File: config.mk
export PLATFORM = ihp-sg13g2
export DESIGN_NAME = operand_fetch_stage
export DESIGN_NICKNAME = d
export VERILOG_FILES = /design/src/rtl/tsp16_pkg.sv /design/src/rtl/tsp16_regfile.sv /design/src/rtl/operand_fetch_stage.sv
export SDC_FILE = /design/constraint.sdc
export NUM_CORES = 1
export LEC_CHECK = 0
export BUFFER_PORTS_ARGS = -buffer_cell sg13g2_buf_2
export CORE_ASPECT_RATIO = 1.5
export CORE_MARGIN = 35
export CORE_UTILIZATION = 60
export CTS_CLUSTER_SIZE = 5
export DETAILED_ROUTE_END_ITERATION = 10
export PLACE_DENSITY = 0.86
export SLEW_MARGIN = 0
export SYNTH_ARGS = -nofsm -noshare
export SYNTH_HDL_FRONTEND = slang
export SYNTH_HIERARCHICAL = 1
export SYNTH_SLANG_ARGS = --single-unit
File: constraint.sdc
create_clock -name clk -period 3.45 [get_ports clk]
set_clock_uncertainty 0.1 [all_clocks]
set_input_delay 0.1725 -clock clk [delete_from_list [all_inputs] [get_ports clk]]
set_output_delay 0.1725 -clock clk [all_outputs]
set_load 0.02 [all_outputs]
File: src/rtl/tsp16_pkg.sv
// Shared definitions for the tsp16 operand fetch stage and register file.
// Optional build macro: TSP16_ZERO_REG_EN (register 0 hardwired to zero).
package tsp16_pkg;

  localparam int XLEN = 16;
  localparam int NREGS = 8;

  typedef logic [XLEN-1:0] word_t;
  typedef logic [2:0] reg_addr_t;

  typedef enum logic [1:0] {
    TYPE_A = 2'b00,
    TYPE_M = 2'b01,
    TYPE_R = 2'b10,
    TYPE_B = 2'b11
  } itype_e;

  typedef enum logic [4:0] {
    OP_ADD   = 5'd0,
    OP_EQUAL = 5'd1,
    OP_OR    = 5'd2,
    OP_AND   = 5'd3,
    OP_MINUS = 5'd4
  } alu_op_e;

  localparam int TYPE_HI = 15;
  localparam int TYPE_LO = 14;
  localparam int OP_HI   = 13;
  localparam int OP_LO   = 9;
  localparam int RD_HI   = 8;
  localparam int RD_LO   = 6;
  localparam int RN_HI   = 5;
  localparam int RN_LO   = 3;
  localparam int RM_HI   = 2;
  localparam int RM_LO   = 0;

`ifdef TSP16_ZERO_REG_EN
  localparam bit ZERO_REG = 1'b1;
`else
  localparam bit ZERO_REG = 1'b0;
`endif

  // A write is "live" when it will actually change architectural state.
  // Writes to r0 are dropped when r0 is hardwired to zero.
  function automatic logic wr_live(input logic en, input reg_addr_t a);
    return en && !(ZERO_REG && (a == '0));
  endfunction

endpackage

File: src/rtl/tsp16_regfile.sv
// 8-entry register file: two combinational read ports with write-through
// bypass and one write port. Ports: clk, rst, ra/rb addr+data, wb_en/addr/data.
// Honours TSP16_ZERO_REG_EN (r0 reads as zero, writes to r0 ignored).
module tsp16_regfile
  import tsp16_pkg::*;
#(
  parameter int                    DATA_WIDTH  = 16,
  parameter logic [DATA_WIDTH-1:0] RESET_VALUE = '0
) (
  input  logic                  clk,
  input  logic                  rst,
  input  reg_addr_t             ra_addr,
  output logic [DATA_WIDTH-1:0] ra_data,
  input  reg_addr_t             rb_addr,
  output logic [DATA_WIDTH-1:0] rb_data,
  input  logic                  wb_en,
  input  reg_addr_t             wb_addr,
  input  logic [DATA_WIDTH-1:0] wb_data
);

  logic [DATA_WIDTH-1:0] regs [NREGS];
  logic                  live;

  assign live = wr_live(wb_en, wb_addr);

  always_ff @(posedge clk or posedge rst) begin
    if (rst) begin
      for (int i = 0; i < NREGS; i++) begin
        regs[i] <= RESET_VALUE;
      end
    end else if (live) begin
      regs[wb_addr] <= wb_data;
    end
  end

  // Reads see the value the register will hold after this edge.
  always_comb begin
    ra_data = regs[ra_addr];
    if (ZERO_REG && (ra_addr == '0)) begin
      ra_data = '0;
    end else if (live && (wb_addr == ra_addr)) begin
      ra_data = wb_data;
    end
  end

  always_comb begin
    rb_data = regs[rb_addr];
    if (ZERO_REG && (rb_addr == '0)) begin
      rb_data = '0;
    end else if (live && (wb_addr == rb_addr)) begin
      rb_data = wb_data;
    end
  end

endmodule

File: src/rtl/operand_fetch_stage.sv
// Operand fetch: accepts an instruction (valid/ready), reads rn/rm from the
// register file and holds instr/rn/rm for the ALU in one pipeline register.
// Ports: clk, rst, in_* handshake, out_* handshake, wb_* write port.
// Optional build macro: TSP16_ZERO_REG_EN.
module operand_fetch_stage
  import tsp16_pkg::*;
#(
  parameter int                    DATA_WIDTH  = 16,
  parameter logic [DATA_WIDTH-1:0] RESET_VALUE = 16'h0000
) (
  input  logic                  clk,
  input  logic                  rst,
  input  logic                  in_valid,
  output logic                  in_ready,
  input  logic [15:0]           in_instr,
  output logic                  out_valid,
  input  logic                  out_ready,
  output logic [15:0]           out_instr,
  output logic [DATA_WIDTH-1:0] out_rn,
  output logic [DATA_WIDTH-1:0] out_rm,
  input  logic                  wb_en,
  input  reg_addr_t             wb_addr,
  input  logic [DATA_WIDTH-1:0] wb_data
);

  logic                  accept;
  logic                  hold;
  logic                  live;
  logic                  hit_rn;
  logic                  hit_rm;
  reg_addr_t             rn_addr;
  reg_addr_t             rm_addr;
  logic [DATA_WIDTH-1:0] rn_data;
  logic [DATA_WIDTH-1:0] rm_data;

  assign in_ready = !out_valid || out_ready;
  assign accept   = in_valid && in_ready;
  assign hold     = out_valid && !out_ready;
  assign rn_addr  = in_instr[RN_HI:RN_LO];
  assign rm_addr  = in_instr[RM_HI:RM_LO];
  assign live     = wr_live(wb_en, wb_addr);
  assign hit_rn   = live && (wb_addr == out_instr[RN_HI:RN_LO]);
  assign hit_rm   = live && (wb_addr == out_instr[RM_HI:RM_LO]);

  tsp16_regfile #(
    .DATA_WIDTH  (DATA_WIDTH),
    .RESET_VALUE (RESET_VALUE)
  ) u_rf (
    .clk     (clk),
    .rst     (rst),
    .ra_addr (rn_addr),
    .ra_data (rn_data),
    .rb_addr (rm_addr),
    .rb_data (rm_data),
    .wb_en   (wb_en),
    .wb_addr (wb_addr),
    .wb_data (wb_data)
  );

  always_ff @(posedge clk or posedge rst) begin
    if (rst) begin
      out_valid <= 1'b0;
      out_instr <= '0;
      out_rn    <= '0;
      out_rm    <= '0;
    end else if (accept) begin
      out_valid <= 1'b1;
      out_instr <= in_instr;
      out_rn    <= rn_data;
      out_rm    <= rm_data;
    end else begin
      if (out_ready) begin
        out_valid <= 1'b0;
      end
      // Keep stalled operands coherent with the register file.
      if (hold && hit_rn) begin
        out_rn <= wb_data;
      end
      if (hold && hit_rm) begin
        out_rm <= wb_data;
      end
    end
  end

endmodule

Yosys cells after proc, flatten, opt, wreduce, memory -nomap -nowiden. Index checks and enable logic that the tools add are counted.

Add/sub/neg operators: 0. Multipliers: 0. Divide/modulo/power cells: 0. Magnitude comparators: 4. Eq/ne operators: 4. Shift operators: 0. Multiplexer cells: 17. Bitwise gates (word level): 3. Reduce and logical (&&, ||, !) cells: 15.

Operators by type and width (number): 16-bit two-way mux (11); 128-bit bitwise mux (1); 16-bit binary-select mux with 3-bit select (2); 16-bit demux with 3-bit select (1); 3-bit equality test (4); 4-bit greater-or-equal comparator, second input constant (3); 3-bit NOT with 4-bit output (3); 1-bit logical AND (9); 2-bit nonzero test (3); 4-bit by 1-bit < comparator with 1-bit output, second input constant (1); 1-bit zero test (2); 1-bit two-way mux (2); 1-bit logical OR (1).

Flip-flop bits (word level): 177. Bits in latches: 0. Memory bits (writable): 0. Bits in read-only memories: 0. Bits of input ports: 40. Word-level logic and storage cells: 55. Memories: 0.

Logic depth before layout (Yosys ltp). Gate-level depths: netlist of run 1.

Word-level depth: 6. Mapped depth: 8. Gate-level depth less buffers: 5.

Hierarchy. The synthesis of run 1 kept the hierarchy.

Modules (own cells, without submodules): tsp16_regfile (instances 1, cells an instance 464, area each 13248.7 µm², sequential area each 6270.6 µm²); operand_fetch_stage (instances 1, cells an instance 221, area each 4086.7 µm², sequential area each 2400.5 µm²).

Worst setup path before layout of run 1. Ideal clock, no wire load.

Path type: register to register. Start point: reg out_valid. End point: reg out_rm[0]. Setup time: 0.128 ns. Arrival time: 0.991 ns. Data required time: 3.222 ns. Slack: 2.231 ns. Cell stages (with the launch flop): 6. Buffers on the path: 1. Clock period less this slack: 1.219 ns. Cell sequence: dfrbpq_1 > nand3b_1 > nor4_2 > buf_8 > a21oi_1 > a22oi_1.

Word-level cells in the longest chain between the ends: 4. Elaborated cells on any way between the ends: 7. Classes of those cells: 1 x mux; 6 x reduce/logical.

RTL lines: from (decl) (RTL line operand_fetch_stage.sv:16) `output logic out_valid,`; from (signal assigned) (RTL line operand_fetch_stage.sv:62) `out_valid <= 1'b0;`; from (signal assigned) (RTL line operand_fetch_stage.sv:67) `out_valid <= 1'b1;`; from (signal assigned) (RTL line operand_fetch_stage.sv:73) `out_valid <= 1'b0;`; 1-bit zero test (RTL line operand_fetch_stage.sv:36) `assign in_ready = !out_valid || out_ready;`; 1-bit logical OR (RTL line operand_fetch_stage.sv:36); 1-bit logical AND (RTL line operand_fetch_stage.sv:37) `assign accept = in_valid && in_ready;`; 16-bit two-way mux / 2-bit nonzero test (equally long branches); to (signal assigned) (RTL line operand_fetch_stage.sv:70) `out_rm <= rm_data;`; to (signal assigned) (RTL line operand_fetch_stage.sv:80) `out_rm <= wb_data;`; to (decl) (RTL line operand_fetch_stage.sv:20) `output logic [DATA_WIDTH-1:0] out_rm,`.

Several ways; a longest one is shown, not always the timed one. A chain may end at the register's enable or synchronous reset.

Final worst setup path of run 1.
Start point: in in_instr[5]. End point: reg out_rn[10].

Word-level cells in the longest chain between the ends: 6. Elaborated cells on any way between the ends: 8. Classes of those cells: 1 x eq/ne; 5 x mux; 1 x bitwise; 1 x reduce/logical.

RTL lines: from (decl) (RTL line operand_fetch_stage.sv:15) `input logic [15:0] in_instr,`; 3-bit NOT with 4-bit output (not written as such) (RTL line tsp16_regfile.sv:38) `ra_data = regs[ra_addr];`; 16-bit binary-select mux with 3-bit select (RTL line tsp16_regfile.sv:38); 16-bit two-way mux (not written as such) (2 in series) (RTL line tsp16_regfile.sv:38); 16-bit two-way mux * (RTL line tsp16_regfile.sv:41) `end else if (live && (wb_addr == ra_addr)) begin`; via rn_data[10] (RTL line operand_fetch_stage.sv:33) `logic [DATA_WIDTH-1:0] rn_data;`; 16-bit two-way mux * (RTL line operand_fetch_stage.sv:66) `end else if (accept) begin`; to (signal assigned) (RTL line operand_fetch_stage.sv:69) `out_rn <= rn_data;`; to (signal assigned) (RTL line operand_fetch_stage.sv:77) `out_rn <= wb_data;`; to (decl) (RTL line operand_fetch_stage.sv:19) `output logic [DATA_WIDTH-1:0] out_rn,`.

Mark *: on every way through the listed nets, which the timed path passes. The rest lies on a longest branch. The select of a mux whose other input is x is not followed.

==> results.cfg, run 1 <==
[run_status]
outcome = finished, violations left
violations = max-fanout violations

[route]
drtIter0Drc = 466
vias_per_cell = 7.88
wl_metal4_um = 2160
drtAntennaViolNets = 0
metal3WireLength_um = 17200
vias = 7129
routed_wl_um = 39200
metal2Wirelength_um = 19700
dr.pass1.iters = 5
avgRoutedWirePerCell_um = 43.3
drc_errors = 0

[grt]
globalRouteOverflowTotal = 0
grt_antenna_before_repair = 0
grt_pass1_wl_um = 58900
track_usage = 0.0893
grt_pass1_vias = 7201
grt_max_degree = 17

[worst_setup_path]
cp_max_fo = 8
crit_path_start_kind = input port
arrival_ns = 2.01
end_kind = register
cp_data_required_time_ns = 3.59
critical_path_class = in -> reg

[final_layout]
fillCellCount = 991
finish.utilization = 0.709
stdcell_count = 905
regArea_mm2 = 0.00867
area_growth_pct = 15.8
multiInputGateArea_mm2 = 0.00751
drive_gt1_frac = 0.159
antenna_cells_inserted = 0
fin_nets = 932

[clock_network]
cts_made_buffers = 49
postCtsSetupRepairBufs = 0
cts_sinks = 177
clk_pin_slew_worst_paths_ns = 0.03
cts_root_buf = buf_8
cts_tree = done
cts.path.max_buffers = 3
clock_latency_ns = 0.38
cts_max_level = 5
ctsResizeCount = 0
cts_hold_buf = 33

[min_path]
min_path_type = in -> async

[place]
placed_cells = 808
place_ws_ns = 1.67
dpl.hpwl_um = 25700
place.gp.congestion = 0.566
portBuffers = 89

[logic_synthesis]
yosysWarningCount = 4
ys_types = 24
synth_area_leader_cell = dfrbpq_1
synth_area_leaders = dfrbpq_1 50%, mux2_1 22%, mux4_1 14%
synth_area_mm2 = 0.0173
netlist.area_leader.share = 0.500
syn_inst = 685
syn_area_per_cell_um2 = 25.3
ys_ff_latch = 177
syn-num-nets = 725
synth.most_common_cell = mux2_1
synthFlopType = dfrbpq_1
netlist_top_cells_count = 210 x mux2_1, 177 x dfrbpq_1, 64 x mux4_1
yosysSeqAreaShare = 0.500

[sta]
whs_ns = 0.0792
setup_viol_count_final = 0
max_freq_mhz = 534
fin_tns_setup_ns = 0
relSlewSlack = 0.709
worst_pin_slew_ns = 0.730
hold_violations = 0
final_max_slew_viol_count = 0
drv_fanout = 1
layout_setup_ws_ns = 1.58
rsz0062_at_grt = no
fin_crit_ns = 1.87
min_period_over_period = 0.543

[floorplanning]
die_w_um = 209
fp.dieH_um = 278
core_area_mm2 = 0.0283
rows = 54
die_area_mm2 = 0.0581
tapCellCount = 0
start_util = 0.612
io_pins = 90

[flow_run]
cap_violations = 0

[power]
ir_worst_vdd_mv = 3.26
p_leak_uw = 0.721
p_per_area_mw_per_mm2 = 336
-- cell families (layout without fill, tap and decap cells) --
logic type	after synthesis	in the layout	synth area share
muxes	274	274	0.360
DFF	177	177	0.500
buffers and inverters	108	328	0.0668
AOI/OAI and AO/OA	62	62	0.0356
and+or+nand+nor	52	52	0.0269
xor gates and xnor gates	12	12	0.0100
-- power breakdown --
| group | internal, uW | switching (uW) |
|---|---|---|
| sequential | 3330 | 243 |
| clock | 1390 | 687 |
| combinational | 607 | 484 |
| total | 5320 | 1410 |
-- through the flow --
step	area, um2	total power (uW)
after detailed placement	18000	4590
final	20100	6740
after floorplan	17300	4270
after global routing	20100	6930
after global placement	18000	4520
after CTS	20100	6690
-- layout by cell type (no fill, tap or decap), types with 6 or more instances in the layout --
master	count
dfrbpq_1	177
mux4_1	64
buf_1	106
buf_16	16
inv_1	50
a21oi_1	31
buf_2	90
xnor2_1	6
mux2_1	210
buf_8	33
a22oi_1	31
dlygate4sd3_1	33
nand2_1	33
xor2_1	6
-- state kept, by name, summed over array words and instances, names as in the netlist --
name,count
u_rf/regs,128
out_instr,16
out_rm,16
out_rn,16
out_valid,1
-- routing by layer --
metal / track usage / share of wire
Metal5: 0 / 0.00089
Metal4: 0.00135 / 0.055
Metal3: 0.136 / 0.44
Metal2: 0.229 / 0.50
-- final cells by class --
class                           instances  area share
Sequential cell                       177       0.432
Inverter                               35     0.00949
Timing Repair Buffer                  229       0.106
Clock inverter                         15     0.00407
Multi-Input combinational cell        400       0.374
Clock buffer                           49      0.0749
-- worst paths after layout --
kind / startpoint / to / slack (ns) / cells after the start
setup / recovery: in_instr[5] / out_rn[10]$_DFFE_PP0P_ / 1.58 / 9
hold / removal: rst / u_rf/regs[118]$_DFFE_PP0P_ / 0.08 / 2
setup reg to reg: out_valid$_DFFE_PP0P_ / out_rn[10]$_DFFE_PP0P_ / 1.76 / 5
hold reg to reg: out_rm[15]$_DFFE_PP0P_ / out_rm[15]$_DFFE_PP0P_ / 0.20 / 2
max in group asynchronous: rst / u_rf/regs[107]$_DFFE_PP0P_ / 2.17 / 6
min in group clk: wb_en / u_rf/regs[6]$_DFFE_PP0P_ / 0.08 / 3
-- critical path, cell delays in order --
cell,delay (ns)
dlygate4sd3_1,0.35
buf_2,0.14
buf_1,0.26
buf_1,0.35
mux4_1,0.32
mux2_1,0.15
mux2_1,0.13
inv_1,0.05
a22oi_1,0.08
No activity file was read; power rests on OpenSTA's default activity.
==> inputs of run 2 (changes only) <==
==> constraint.sdc (replaced) <==
create_clock -name clk -period 1.9 [get_ports clk]
set_clock_uncertainty 0.1 [all_clocks]
set_input_delay 0.095 -clock clk [delete_from_list [all_inputs] [get_ports clk]]
set_output_delay 0.095 -clock clk [all_outputs]
set_load 0.02 [all_outputs]
==> run 2 against run 1 <==
  * The flow still finishes with violations (max-fanout violations)
  * Count of clock-buffer cells in the layout stayed put
  * Combinational power is 84% higher
  * Power is 83% higher
  * Core utilization is 0.49 points higher
  * Non-clock buffer count is 9 higher
  * Wire length is 2.7% higher
  * Clock power is 83% higher
  * Worst hold slack better by 0.0017 ns
  * Critical path type unchanged
==> results.cfg, run 2 (synthesis gave the netlist of run 1 again) <==
[clock_network]
clock_latency_ns = 0.37
cts.path.max_buffers = 3
clk_pin_slew_worst_paths_ns = 0.03
cts_made_buffers = 49
ctsResizeCount = 0
cts_root_buf = buf_8
cts_max_level = 5
cts_tree = done
cts_sinks = 177

[worst_setup_path]
cp_data_required_time_ns = 2.04
end_kind = register
crit_path_start_kind = input port
rrSetupSlack_ns = 0.40
rr_worst_depth = 5
critical_path_class = in -> reg
r2r_start = out_valid$_DFFE_PP0P_
arrival_ns = 1.65
rr_endpoint = out_rm[10]$_DFFE_PP0P_
cp_max_fo = 8

[route]
avgRoutedWirePerCell_um = 44.0
vias = 7304
drc_errors = 0
drtIter0Drc = 529
dr.pass1.iters = 5
routed_wl_um = 40200
metal3WireLength_um = 17300
vias_per_cell = 7.99
metal2Wirelength_um = 19700
drtAntennaViolNets = 0
top_layer_used = Metal5
wl_metal4_um = 3140

[sta]
final_max_slew_viol_count = 0
max_freq_mhz = 665
hold_violations = 0
fin_tns_setup_ns = 0
fin_crit_ns = 1.50
drv_fanout = 1
setup_viol_count_final = 0
worst_pin_slew_ns = 0.419
rsz0062_at_grt = no
layout_setup_ws_ns = 0.396
min_period_over_period = 0.792
relSlewSlack = 0.833

[final_layout]
final_cell_mix = 210 x mux2_1, 177 x dfrbpq_1, 105 x buf_1
antenna_cells_inserted = 0
finish.utilization = 0.714
top_register = u_rf/regs
final_common_cell = mux2_1
drive_gt1_frac = 0.171
regArea_mm2 = 0.00867
final_area_mm2 = 0.0202
fillCellCount = 974
area_growth_pct = 16.6
multiInputGateArea_mm2 = 0.00751
largest_register_ffs = 128
fin_nets = 941

[floorplanning]
fp.dieH_um = 278
rows = 54
io_pins = 90
die_w_um = 209
tapCellCount = 0
start_util = 0.612
core_area_mm2 = 0.0283
die_area_mm2 = 0.0581

[min_path]
min-delay-start = in_instr[0]
holdPathEnd = out_instr[0]$_DFFE_PP0P_
min_path_type = in -> reg
hold_path_depth = 3

[place]
place_ws_ns = 0.391
place.gp.congestion = 0.579
dpl.hpwl_um = 26000
portBuffers = 89
postPlaceCellArea_mm2 = 0.0181

[run_status]
outcome = finished, violations left
violations = max-fanout violations

[power]
p_leak_uw = 0.716
p_per_area_mw_per_mm2 = 608
ir_worst_vdd_mv = 5.87

[grt]
grt_antenna_before_repair = 0
grt_pass1_wl_um = 59800
track_usage = 0.0915
grt_pass1_vias = 7352
grt_max_degree = 17
globalRouteOverflowTotal = 0

[flow_run]
cap_violations = 0
## run 2: cell count changes in the layout (fill, tap and decap cells not counted)
cell / before / now
buf_1: 106 / 105
buf_2: 90 / 95
buf_8: 33 / 36
buf_4: 0 / 3
inv_1: 50 / 49
dlygate4sd3_1: 33 / 32
inv_2: 0 / 1
## run 2: layout make-up
| type | instances | area share |
|---|---|---|
| Sequential cell | 177 | 0.429 |
| Multi-Input combinational cell | 400 | 0.371 |
| Timing Repair Buffer | 238 | 0.112 |
| Clock buffer | 49 | 0.0744 |
| Inverter | 35 | 0.00951 |
| Clock inverter | 15 | 0.00404 |
## run 2: worst max-delay path by stage
stage,from,depth (start not counted),to
4_1_cts,in_instr[2],8,out_rm[10]$_DFFE_PP0P_
5_1_grt,out_valid$_DFFE_PP0P_,5,out_rm[10]$_DFFE_PP0P_
3_3_place_gp,in_instr[0],9,out_rm[15]$_DFFE_PP0P_
3_5_place_dp,in_instr[0],8,out_rm[2]$_DFFE_PP0P_
2_1_floorplan,rst,1,u_rf/regs[0]$_DFFE_PP0P_
6_report,in_instr[1],8,out_rm[8]$_DFFE_PP0P_
## run 2: repair_timing
item | in CTS | in global routing
endpoints found under the hold margin | 57 | 0
hold buffers | 32 | 0
setup buffers | 0 | 0
## run 2: layer usage
layer   vias up  GRT usage
Metal2     3678      0.235
Metal4        8    0.00652
Metal5        -          0
Metal3      421      0.135
Metal1     3197          -
## run 2: report_power, final
group          total (uW)  internal, uW  switching, uW
Clock                3800          2520           1280
Sequential           6480          6040            442
Combinational        2010          1110            900
Total               12300          9670           2620
## run 2: stage by stage
step,hold slack [ns],std cells,total power (uW)
6_report,0.0809,914,12300
5_1_grt,0.0707,914,12600
4_1_cts,0.0479,914,12200
3_5_place_dp,0.177,818,8340
3_3_place_gp,0.167,818,8220
2_1_floorplan,0.0918,685,7730
## run 2: worst max-delay path, cell delays in order
cell,delay (ns)
dlygate4sd3_1,0.35
buf_2,0.16
xnor2_1,0.13
nand4_1,0.29
buf_1,0.28
mux2_1,0.21
inv_1,0.06
a22oi_1,0.08
==> inputs of run 3 (changes only) <==
--- a/config.mk
+++ b/config.mk
@@ -8,10 +8,10 @@
 export BUFFER_PORTS_ARGS = -buffer_cell sg13g2_buf_2
 export CORE_ASPECT_RATIO = 1.5
 export CORE_MARGIN = 35
-export CORE_UTILIZATION = 60
+export CORE_UTILIZATION = 54
 export CTS_CLUSTER_SIZE = 5
 export DETAILED_ROUTE_END_ITERATION = 10
-export PLACE_DENSITY = 0.86
+export PLACE_DENSITY = 0.81
 export SLEW_MARGIN = 0
 export SYNTH_ARGS = -nofsm -noshare
 export SYNTH_HDL_FRONTEND = slang
==> constraint.sdc (replaced) <==
create_clock -name clk -period 1.2 [get_ports clk]
set_clock_uncertainty 0.1 [all_clocks]
set_input_delay 0.06 -clock clk [delete_from_list [all_inputs] [get_ports clk]]
set_output_delay 0.06 -clock clk [all_outputs]
set_load 0.02 [all_outputs]
==> run 3 against run 2 <==
  * The run ends with max-fanout violations, negative setup slack unresolved
  * Final cell count increased by 3.7%
  * Core utilization decreased by 5.2 points
  * Critical endpoint is now out_rn[9]$_DFFE_PP0P_
  * Non-clock buffer count increased by 34
  * Wire length decreased by 5.0%
==> results.cfg, run 3 (synthesis gave the netlist of run 1 again) <==
[run_status]
outcome = finished, violations left
violations = max-fanout violations, negative setup slack

[route]
dr.pass1.iters = 5
metal2Wirelength_um = 20200
drtAntennaViolNets = 0
metal3WireLength_um = 16600
vias = 6956
vias_per_cell = 7.34
drc_errors = 0
wl_metal4_um = 1470
routed_wl_um = 38200
drtIter0Drc = 396
avgRoutedWirePerCell_um = 40.3

[power]
switching_share = 0.207
p_per_area_mw_per_mm2 = 932
ir_worst_vdd_mv = 13.7
power_uw = 19400
p_clk_frac = 0.308
comb_power_share = 0.166
p_int_uw = 15400
p_seq_frac = 0.526
p_sw_uw = 4020
p_leak_uw = 0.875

[final_layout]
area_growth_pct = 20.1
final_common_cell = mux2_1
antenna_cells_inserted = 0
regArea_mm2 = 0.00867
top_register = u_rf/regs
multiInputGateArea_mm2 = 0.00753
largest_register_ffs = 128
final_cell_mix = 210 x mux2_1, 176 x dfrbpq_1, 126 x buf_2
drive_gt1_frac = 0.230
fillCellCount = 1250
final_area_mm2 = 0.0208
finish.utilization = 0.662
fin_nets = 975

[worst_setup_path]
arrival_ns = 1.37
end_kind = register
cpMostUsedCell = buf_4
worstPathCellList = nand3b_1, buf_4, or4_2, buf_4, nand2_1, a22oi_1
cp_data_required_time_ns = 1.34
crit_path_start_kind = register
cp_max_fo = 8
cp.buffers_inverters = 2
max_stage_delay_ns = 0.29
slowest_stage = or4_2
critical_path.top_delay_family = simple AND/OR/NAND/NOR gates
critical_path_class = reg -> reg

[sta]
max_freq_mhz = 816
hold_violations = 0
rsz0062_at_grt = yes
min_period_over_period = 1.02
final_max_slew_viol_count = 0
drv_fanout = 1
fin_crit_ns = 1.23
fin_tns_setup_ns = -0.0374
relSlewSlack = 0.880
setup_viol_count_final = 3
layout_setup_ws_ns = -0.0259
worst_pin_slew_ns = 0.301

[floorplanning]
rows = 57
fp.dieH_um = 289
die_area_mm2 = 0.0626
core_area_mm2 = 0.0314
tapCellCount = 0
die_w_um = 216
io_pins = 90
start_util = 0.551

[grt]
grt_max_degree = 17
grt_antenna_before_repair = 0
grt_pass1_vias = 7162
grt_pass1_wl_um = 57300
track_usage = 0.0788
globalRouteOverflowTotal = 0

[place]
portBuffers = 89
dpl.hpwl_um = 26600
place.gp.congestion = 0.567
postPlaceCellArea_mm2 = 0.0186
place_ws_ns = -0.0769

[clock_network]
clock_latency_ns = 0.37
cts_root_buf = buf_8
cts_made_buffers = 49
cts_max_level = 5
cts_tree = done
cts.path.max_buffers = 3
cts_sinks = 177
clk_pin_slew_worst_paths_ns = 0.03

[min_path]
min_path_type = in -> reg

[flow_run]
cap_violations = 0
==> run 3: through the flow <==
stage | instances | hold slack [ns]
after floorplan | 685 | 0.0568
after global placement | 844 | 0.134
after detailed placement | 845 | 0.142
after CTS | 945 | 0.0159
after global routing | 948 | 0.0361
final | 948 | 0.0482
==> run 3: layer usage <==
metal	vias to the layer above	global-route usage	part of all wire
Metal3	247	0.119	0.43
Metal5	-	0	0
Metal1	3250	-	-
Metal2	3459	0.202	0.53
Metal4	0	0.00266	0.038
==> run 3: repair_timing <==
action                                  4_1_cts  5_1_grt
hold buffers                                 35        0
gates resized for setup                       3        8
setup buffers                                 1        3
endpoints found under the setup margin       23       24
pin swaps                                     1        3
endpoints found under the hold margin       140        0
==> run 3: power by group through the flow <==
stage	registers [uW]	clock network [uW]	logic (uW)
detailed placement	10200	0	3040
finish	10200	5970	3210
global route	10300	6210	3430
floorplan	10200	0	2010
CTS	10200	5950	3170
global placement	10200	0	2950
==> run 3: path summary, 6_finish.rpt <==
check	slack, ns	to	depth (start not counted)	from
min in group asynchronous	0.24	u_rf/regs[53]$_DFFE_PP0P_	3	rst
max in group asynchronous	0.30	u_rf/regs[115]$_DFFE_PP0P_	5	rst
max reg2reg	-0.03	out_rn[9]$_DFFE_PP0P_	6	out_valid$_DFFE_PP0P_
min	0.05	out_rm[6]$_DFFE_PP0P_	6	out_ready
max	-0.03	out_rn[9]$_DFFE_PP0P_	6	out_valid$_DFFE_PP0P_
min reg2reg	0.20	out_rm[0]$_DFFE_PP0P_	2	out_rm[0]$_DFFE_PP0P_
==> run 3: cell type report <==
cell class,instances,area share
flip-flops and latches,177,0.416
clock buffers,49,0.0722
multi-input cells,400,0.361
clock inverters,15,0.00392
inverters,35,0.00950
repair buffers,272,0.137
==> run 3: worst min-delay path, stage by stage <==
cell and delay, ns:
buf_2 0.06, nand3b_1 0.07, buf_4 0.10, nor4_2 0.05, a21oi_1 0.09, a22oi_1 0.05
